**src/rtl/prach_lane_pack.sv**
```systemverilog
// Buffers 3-lane PRACH beats and serialises each beat into three 32-bit lane words with frame marks.
// Optional build macro PRACH_LANE_PACK_DROP_CNT_EN adds the saturating drop_cnt output.
module prach_lane_pack #(
   parameter int DEPTH     = 8,
   parameter int FRAME_LEN = 1536
) (
   input  logic        clk,
   input  logic        rst,
   input  logic        din_valid,
   input  logic [15:0] din_dp1 [3],
   input  logic [15:0] din_dp2 [3],
   input  logic [7:0]  din_chn,
   input  logic        sync_in,
   output logic [31:0] dout_data,
   output logic [1:0]  dout_lane,
   output logic [7:0]  dout_chn,
   output logic        dout_sync,
   output logic        dout_last,
   output logic        dout_valid,
   input  logic        dout_ready,
   output logic        overflow,
   output logic        frame_err
`ifdef PRACH_LANE_PACK_DROP_CNT_EN
   ,
   output logic [15:0] drop_cnt
`endif
);

   localparam int AW = $clog2(DEPTH);
   localparam int FW = $clog2(FRAME_LEN);

   typedef struct packed {
      logic [2:0][15:0] dp1;
      logic [2:0][15:0] dp2;
      logic [7:0]       chn;
      logic             sync;
      logic             last;
   } beat_t;

   // Output stream: a word moves on dout_valid & dout_ready; dout_valid is purely
   // registered, and a presented word holds every field until it is taken.

   logic [FW-1:0] fcnt;
   logic          frame_in;
   logic          last_flag;

   beat_t         in_beat;
   beat_t         cap;
   logic          cap_valid;

   beat_t         mem [DEPTH];
   logic [AW-1:0] wr_ptr;
   logic [AW-1:0] rd_ptr;
   logic [AW:0]   count;
   logic [AW:0]   occ;
   logic          full;
   logic          push;
   logic          pop;
   logic          xfer;

   beat_t         head;
   beat_t         next_head;
   beat_t         ld_beat;
   logic [1:0]    ld_lane;
   logic          load;

   assign last_flag = frame_in & (fcnt == FW'(FRAME_LEN - 1)) & ~sync_in;

   always_comb begin
      in_beat = '0;
      for (int i = 0; i < 3; i++) begin
         in_beat.dp1[i] = din_dp1[i];
         in_beat.dp2[i] = din_dp2[i];
      end
      in_beat.chn  = din_chn;
      in_beat.sync = sync_in;
      in_beat.last = last_flag;
   end

   // The capture stage counts toward occupancy so a beat is only accepted when
   // the FIFO is guaranteed to have room for it one cycle later.
   assign occ  = count + {{AW{1'b0}}, cap_valid};
   assign full = (occ == (AW+1)'(DEPTH));
   assign push = cap_valid;
   assign xfer = dout_valid & dout_ready;
   assign pop  = xfer & (dout_lane == 2'd2);

   always_ff @(posedge clk or posedge rst) begin
      if (rst) begin
         fcnt      <= '0;
         frame_in  <= 1'b0;
         frame_err <= 1'b0;
      end else if (din_valid) begin
         if (sync_in) begin
            if (frame_in && (fcnt != '0)) frame_err <= 1'b1;
            fcnt     <= FW'(1);
            frame_in <= 1'b1;
         end else if (last_flag) begin
            fcnt     <= '0;
            frame_in <= 1'b0;
         end else if (frame_in) begin
            fcnt <= fcnt + FW'(1);
         end
      end
   end

   always_ff @(posedge clk or posedge rst) begin
      if (rst) begin
         cap_valid <= 1'b0;
         cap       <= '0;
         overflow  <= 1'b0;
`ifdef PRACH_LANE_PACK_DROP_CNT_EN
         drop_cnt  <= '0;
`endif
      end else begin
         cap_valid <= din_valid & ~full;
         if (din_valid && !full) cap <= in_beat;
         if (din_valid && full) begin
            overflow <= 1'b1;
`ifdef PRACH_LANE_PACK_DROP_CNT_EN
            if (drop_cnt != 16'hFFFF) drop_cnt <= drop_cnt + 16'd1;
`endif
         end
      end
   end

   always_ff @(posedge clk) begin
      if (push) mem[wr_ptr] <= cap;
   end

   always_ff @(posedge clk or posedge rst) begin
      if (rst) begin
         wr_ptr <= '0;
         rd_ptr <= '0;
         count  <= '0;
      end else begin
         if (push) wr_ptr <= wr_ptr + AW'(1);
         if (pop)  rd_ptr <= rd_ptr + AW'(1);
         count <= count + (AW+1)'(push) - (AW+1)'(pop);
      end
   end

   assign head      = mem[rd_ptr];
   assign next_head = mem[rd_ptr + AW'(1)];

   function automatic logic [31:0] lane_word(input beat_t b, input logic [1:0] l);
      case (l)
         2'd0:    lane_word = {b.dp2[0], b.dp1[0]};
         2'd1:    lane_word = {b.dp2[1], b.dp1[1]};
         default: lane_word = {b.dp2[2], b.dp1[2]};
      endcase
   endfunction

   // The head beat stays in the FIFO while its lanes are shown; it is only
   // released when lane 2 is taken, and the following beat loads in the same cycle.
   always_comb begin
      load    = 1'b0;
      ld_beat = head;
      ld_lane = 2'd0;
      if (!dout_valid) begin
         load = (count != '0);
      end else if (xfer) begin
         if (dout_lane != 2'd2) begin
            load    = 1'b1;
            ld_lane = dout_lane + 2'd1;
         end else if (count >= (AW+1)'(2)) begin
            load    = 1'b1;
            ld_beat = next_head;
         end
      end
   end

   always_ff @(posedge clk or posedge rst) begin
      if (rst) begin
         dout_valid <= 1'b0;
         dout_data  <= '0;
         dout_lane  <= '0;
         dout_chn   <= '0;
         dout_sync  <= 1'b0;
         dout_last  <= 1'b0;
      end else if (!dout_valid || xfer) begin
         dout_valid <= load;
         if (load) begin
            dout_data <= lane_word(ld_beat, ld_lane);
            dout_lane <= ld_lane;
            dout_chn  <= ld_beat.chn;
            dout_sync <= ld_beat.sync & (ld_lane == 2'd0);
            dout_last <= ld_beat.last & (ld_lane == 2'd2);
         end
      end
   end

endmodule

```
**config.mk**
```make
export PLATFORM = asap7
export DESIGN_NAME = prach_lane_pack
export DESIGN_NICKNAME = d
export VERILOG_FILES = /design/src/rtl/prach_lane_pack.sv
export SDC_FILE = /design/constraint.sdc
export NUM_CORES = 2
export LEC_CHECK = 0
export BUFFER_PORTS_ARGS = -buffer_cell BUFx4_ASAP7_75t_R
export CORE_UTILIZATION = 56
export CORNER = BC
export DETAILED_ROUTE_END_ITERATION = 6
export GPL_TIMING_DRIVEN = 0
export PLACE_DENSITY_LB_ADDON = 0.15
export SLEW_MARGIN = 20
export SYNTH_ARGS = -nofsm -noshare
export SYNTH_HDL_FRONTEND = slang
export SYNTH_SLANG_ARGS = --single-unit
```
**constraint.sdc**
```tcl
# times in ps, capacitances in fF
create_clock -name clk -period 410 [get_ports clk]
set_clock_uncertainty 20 [all_clocks]
set_input_delay 20.5 -clock clk [delete_from_list [all_inputs] [get_ports clk]]
set_output_delay 20.5 -clock clk [all_outputs]
set_load 0.5 [all_outputs]
```
# --- Yosys cells after proc, flatten, opt, wreduce, memory -nomap -nowiden ---
# Memories as Yosys holds them, arrays and structs flattened.
# Cells that the tools add are included.
op_classes:
  eq_ne: 6
  addsub: 6
  bitwise_logic: 9
  n_lt_le_gt_ge: 1
  reduce_logical: 15
  n_mux: 19
ops:
  columns: ["operator", "count"]
  rows:
  - ["106-bit 2-to-1 mux", 4]
  - ["32-bit one-hot mux with 2 select lines", 1]
  - ["11-bit 2-to-1 mux", 3]
  - ["11-bit by 1-bit adder with 11-bit output (second input constant)", 1]
  - ["11-bit equality test (second input constant)", 1]
  - ["11-bit nonzero test", 1]
  - ["1-bit 2-to-1 mux", 8]
  - ["1-bit AND", 7]
  - ["3-bit by 1-bit adder with 3-bit output (second input constant)", 2]
  - ["2-bit 2-to-1 mux", 3]
  - ["2-bit AND reduction", 3]
  - ["4-bit by 1-bit adder with 4-bit output", 1]
  - ["2-bit equality test (second input constant)", 2]
  - ["4-bit equality test (second input constant)", 1]
  - ["4-bit by 2-bit greater-or-equal comparator with 1-bit output (second input constant)", 1]
  - ["4-bit nonzero test", 1]
  - ["4-bit by 1-bit subtractor with 4-bit output", 1]
  - ["1-bit logical AND", 3]
  - ["3-bit AND reduction", 1]
  - ["3-bit nonzero test", 1]
  - ["2-bit by 1-bit adder with 2-bit output (second input constant)", 1]
  - ["2-bit by 1-bit equality test with 1-bit output (second input constant)", 1]
  - ["1-bit logical NOT", 2]
  - ["2-bit logical NOT", 1]
  - ["other kinds (4)", 5]
word_totals:
  elab_cells: 80
  ramBits: 848
  out_inout_bits: 47
  memories: 1
  inputBits: 109
  reg_bits: 176
memory_table:
  columns: ["name", "words", "word_bits", "read_ports", "rd_clocked_by_memory_dff", "write_ports", "line_no", "text"]
  rows:
  - ["mem", 8, 106, 2, 0, 1, "51", "beat_t mem [DEPTH];"]

# --- Longest topological paths before layout ---
# An unclocked memory read counts as a cell.
depth:
  depth_word: 7
  ltp_mapped: 9
  depth_no_buf: 6

# --- Worst setup path before layout ---
# No wires, ideal clock.
synth_path:
  kind: "register to register"
  start: "reg rd_ptr[1]"
  end: "reg dout_data[6]"
  arrival_ps: 209.7
  setup_time_ps: 14.7
  path_stages_with_launch: 10
  period_less_slack_ps: 244.5
  n_path_buf: 3
  setup_slack_ps: 165.5
  required_ps: 375.3
  path_cell_list: "DFFASRHQNx1 > BUFx6f > BUFx4f > BUFx3 > AND2x2 > AO21x1 > OA22x2 > OA211x2 > OAI21x1 > AO31x2"
synth_via:
  elab_chain_cells: 7
synth_lines:
  columns: ["item", "line_no", "text"]
  rows:
  - ["start, declared", "53", "logic [AW-1:0] rd_ptr;"]
  - ["start signal, assigned", "138", "if (pop) rd_ptr <= rd_ptr + AW'(1);"]
  - ["3-bit by 1-bit adder with 3-bit output", "144", "assign next_head = mem[rd_ptr + AW'(1)];"]
  - ["memory read 8 x 106 bit *", null, null]
  - ["106-bit 2-to-1 mux", "166", "end else if (count >= (AW+1)'(2)) begin"]
  - ["106-bit 2-to-1 mux", "163", "if (dout_lane != 2'd2) begin"]
  - ["106-bit 2-to-1 mux", "162", "end else if (xfer) begin"]
  - ["106-bit 2-to-1 mux *", "160", "if (!dout_valid) begin"]
  - ["32-bit one-hot mux with 2 select lines *", "147", "case (l)"]
  - ["end signal, assigned", "184", "dout_data <= lane_word(ld_beat, ld_lane);"]
  - ["end, declared", "14", "output logic [31:0] dout_data,"]
# Every way passes the cells marked *; elsewhere a longest branch is shown, timed or not.
# A chain may end at the register's enable or synchronous reset.

# --- Worst setup path after layout ---
layout_path:
  start: "reg count[2]"
  end: "reg dout_data[21]"
layout_via:
  elab_chain_cells: 6
  word_cells_on_any_way: 12
  classes_between: "order compare: 1; mux: 9; reduce/logical: 2"
layout_lines:
  columns: ["item", "line_no", "text"]
  rows:
  - ["start, declared", "54", "logic [AW:0] count;"]
  - ["start signal, assigned", "139", "count <= count + (AW+1)'(push) - (AW+1)'(pop);"]
  - ["4-bit by 2-bit greater-or-equal comparator with 1-bit output", "166", null]
  - ["106-bit 2-to-1 mux or 1-bit 2-to-1 mux (tied branches)", "166", null]
  - ["106-bit 2-to-1 mux or 1-bit 2-to-1 mux (tied branches)", "163", null]
  - ["106-bit 2-to-1 mux or 1-bit 2-to-1 mux (tied branches)", "162", null]
  - ["106-bit 2-to-1 mux or 1-bit 2-to-1 mux (tied branches)", "160", null]
  - ["32-bit one-hot mux with 2 select lines or 2-bit AND reduction (tied branches)", null, null]
# Several ways; a longest one is shown, not always the timed one.

==> out/results.txt <==
area grow syn2layout = 15.37%
unrepaired setup endpoints after global routing = no
Reg power frac = 34.8%
Die X = 38.40 um
final setup violation count = 0
Reg clk slew, reported paths = 16 ps
PwrDens = 27160 nW/um^2
GRT Total Usage = 23.44%
fin crit share = 84.63%
Setup TNS Final = 0 ps
Setup crit start = count[2]
DR iter-0 viols = 1831
Clk network pwr share = 12.9%
status = complete, no violations
synth warn = 1
cells on worst reg2reg path = 6
clk buf depth = 3
VDD IR-drop max = 10.03 mV
WL final = 29970 um
gp weighted congestion = 0.7419
Yosys reg bits = 1024
ratio of cells with drive above 1 in the final layout = 47.20%
Post-DP HPWL = 20250 um
full die area = 1474 um^2
post-layout net count = 6892
most frequent cells after synthesis = 848 x DFFHQNx1, 814 x NAND2x1, 594 x AND2x2
top cell type's share of synthesized area = 33.33%
total CTS buffers = 53
Worst Setup Start Kind = flop
CTS tree = done
cell area after layout = 855.9 um^2
vias per cell = 8.971
Critical Path End = dout_data[21]
max_slew headroom = 47.34%
Max Slew Vio Count = 0
global-route wire length before repair = 39330 um
WL/cell = 4.183 um
area leader, netlist = DFFHQNx1
port bufs = 155
std cell rows = 134
Max Clock Freq = 2882 MHz
final hold vios = 0
leakage = 523.2 nW
Sw Ratio = 40.38%
Starting Density = 56.42%
I/O pin count = 156
die height = 38.40 um
Placement Cell Area = 776.4 um^2
setup bufs post-CTS = 0
worst path required time = 462 ps
largest net degree at the start of global routing = 41
worst hold path class = input pin to flop
number of library cell types mapped by synthesis = 45
DRC Markers = 0
Avg Inst Size Synth = 0.1316 um^2
Final min period = 347.0 ps
top area cells in the synthesized netlist = DFFHQNx1 33%, NAND2x1 9.6%, DFFASRHQNx1 9.0%
Core ar. = 1315 um^2
total power = 23.25 mW
vias = 64270
mapped cell area = 741.9 um^2
final hold slack = 5.054 ps
antenna cells = 0
CTS sink cnt = 1024
crit path kind = flop to flop
internal power = 13.86 mW
Worst-Margin Slew = 168.5 ps
drt first pass iters = 6
Psw = 9.388 mW
Critical Path AT = 399 ps
worst setup margin = 63.04 ps
worst skew pair latency = 94 ps
Crit. End Element = flop
ys async rst share = 17.19%
ANT nets after route = 0
maximum net fanout on the critical path = 10
MaxCap Viol Count = 0
Critical R2R Capture = dout_data[21]
Remaining Overflow, GRT = 0
top-count cell post-synth = DFFHQNx1
register area share after synthesis = 42.33%
Mapped Cells = 5639
post-cts sizing count = 0
R2R setup slack = 63 ps
H-tree Lvls = 2
ys flop type = DFFHQNx1
FF-to-FF Start = count[2]
dpl ws = 81.93 ps
root buf cell = BUFx8
Gate power share = 52.3%
vias in the first global route = 53700
-- power groups by stage --
stage	combinational, mW	sequential, mW	clock, mW
2_1_floorplan	8.89	8.07	0
3_3_place_gp	11.4	8.20	0
3_5_place_dp	11.4	8.20	0
4_1_cts	11.7	8.07	2.94
5_1_grt	12.2	8.15	3.04
6_report	12.2	8.09	2.99
-- metal layers --
layer | vias up | wire length, um | global-route usage (%)
M1 | 20970 | - | -
M2 | 34440 | 8274 | 46.96
M3 | 7372 | 13250 | 44.48
M4 | 1321 | 5873 | 13.56
M5 | 146 | 2288 | 10.65
M6 | 20 | 201 | 0.4575
M7 | - | 77 | 0.5350
-- cell families after synthesis --
group | count (synthesis) | share of synthesized area (%)
DFF | 1024 | 42.33
xor gates and xnor gates | 13 | 0.2810
other | 1 | 0.005896
and+or+nand+nor | 1743 | 20.73
buffers and inverters | 973 | 8.180
AOI/OAI and AO/OA | 1885 | 28.48
-- how the worst min path moves through the flow --
| stage | startpoint | end | slack (ps) | cells past startpoint |
|---|---|---|---|---|
| finish | din_dp2[6] | cap[48] | 5 | 8 |
| detailed placement | mem[5][1] | mem[5][1] | 15 | 1 |
| global route | din_dp2[6] | cap[48] | 2 | 8 |
| CTS | rst | cap[78] | 0.3 | 7 |
| floorplan | din_valid | fcnt[10] | -5 | 1 |
| global placement | mem[4][74] | mem[4][74] | 15 | 1 |
-- layout make-up --
| class | instances | area, um^2 |
|---|---|---|
| fill | 6785 | 459.0 |
| multi-input combinational | 3641 | 367.1 |
| sequential | 1024 | 314.0 |
| timing repair buffer | 914 | 72.14 |
| buffer | 562 | 42.60 |
| clock buffer | 76 | 21.16 |
| inverter | 411 | 18.11 |
| tap | 336 | 9.798 |
| tie | 176 | 7.698 |
| clock inverter | 24 | 3.222 |
-- state kept, by name (all words and copies together) (netlist names) --
| register | cells |
|---|---|
| dout_last | 1 |
| cap | 106 |
| cap_valid | 1 |
| dout_data | 32 |
| dout_valid | 1 |
| wr_ptr | 3 |
| frame_in | 1 |
| fcnt | 11 |
| overflow | 1 |
| dout_sync | 1 |
| mem | 848 |
| dout_chn | 8 |
| frame_err | 1 |
| dout_lane | 2 |
| rd_ptr | 3 |
| count | 4 |
-- critical path: stages, from the launching register on --
cell,delay [ps]
DFFASRHQNx1,61
NAND3x2,32
AND5x1,70
BUFx2,48
AO21x1,23
AO32x1,34
AO221x1,22
-- cells in the final DEF, fill, tap and decap left out, types with 22 or more instances in the layout --
cell type / instances
AND2x2: 594
AND3x1: 48
AO21x1: 199
AO221x1: 55
AO32x1: 22
AOI21x1: 538
BUFx16f: 52
BUFx2: 1254
BUFx3: 54
BUFx4: 155
DFFASRHQNx1: 176
DFFHQNx1: 848
INVx1: 405
NAND2x1: 814
NOR2x1: 25
OA211x2: 420
OA21x2: 507
OA22x2: 25
OAI21x1: 67
OR2x2: 57
OR3x1: 164
TIEHIx1: 176
-- what timing repair did --
action | in CTS | in global routing
hold buffers | 754 | 1
endpoints found under the hold margin | 277 | 5
setup endpoints to repair | 0 | 0
-- stage by stage --
stage / instances / utilization, %
floorplan: 5814 / -
global placement: 6305 / 58.95
detailed placement: 6309 / 59.05
CTS: 7163 / 65.09
global route: 7164 / 65.09
finish: 7164 / 65.09
Note: power is estimated with default switching activity, not from simulation.
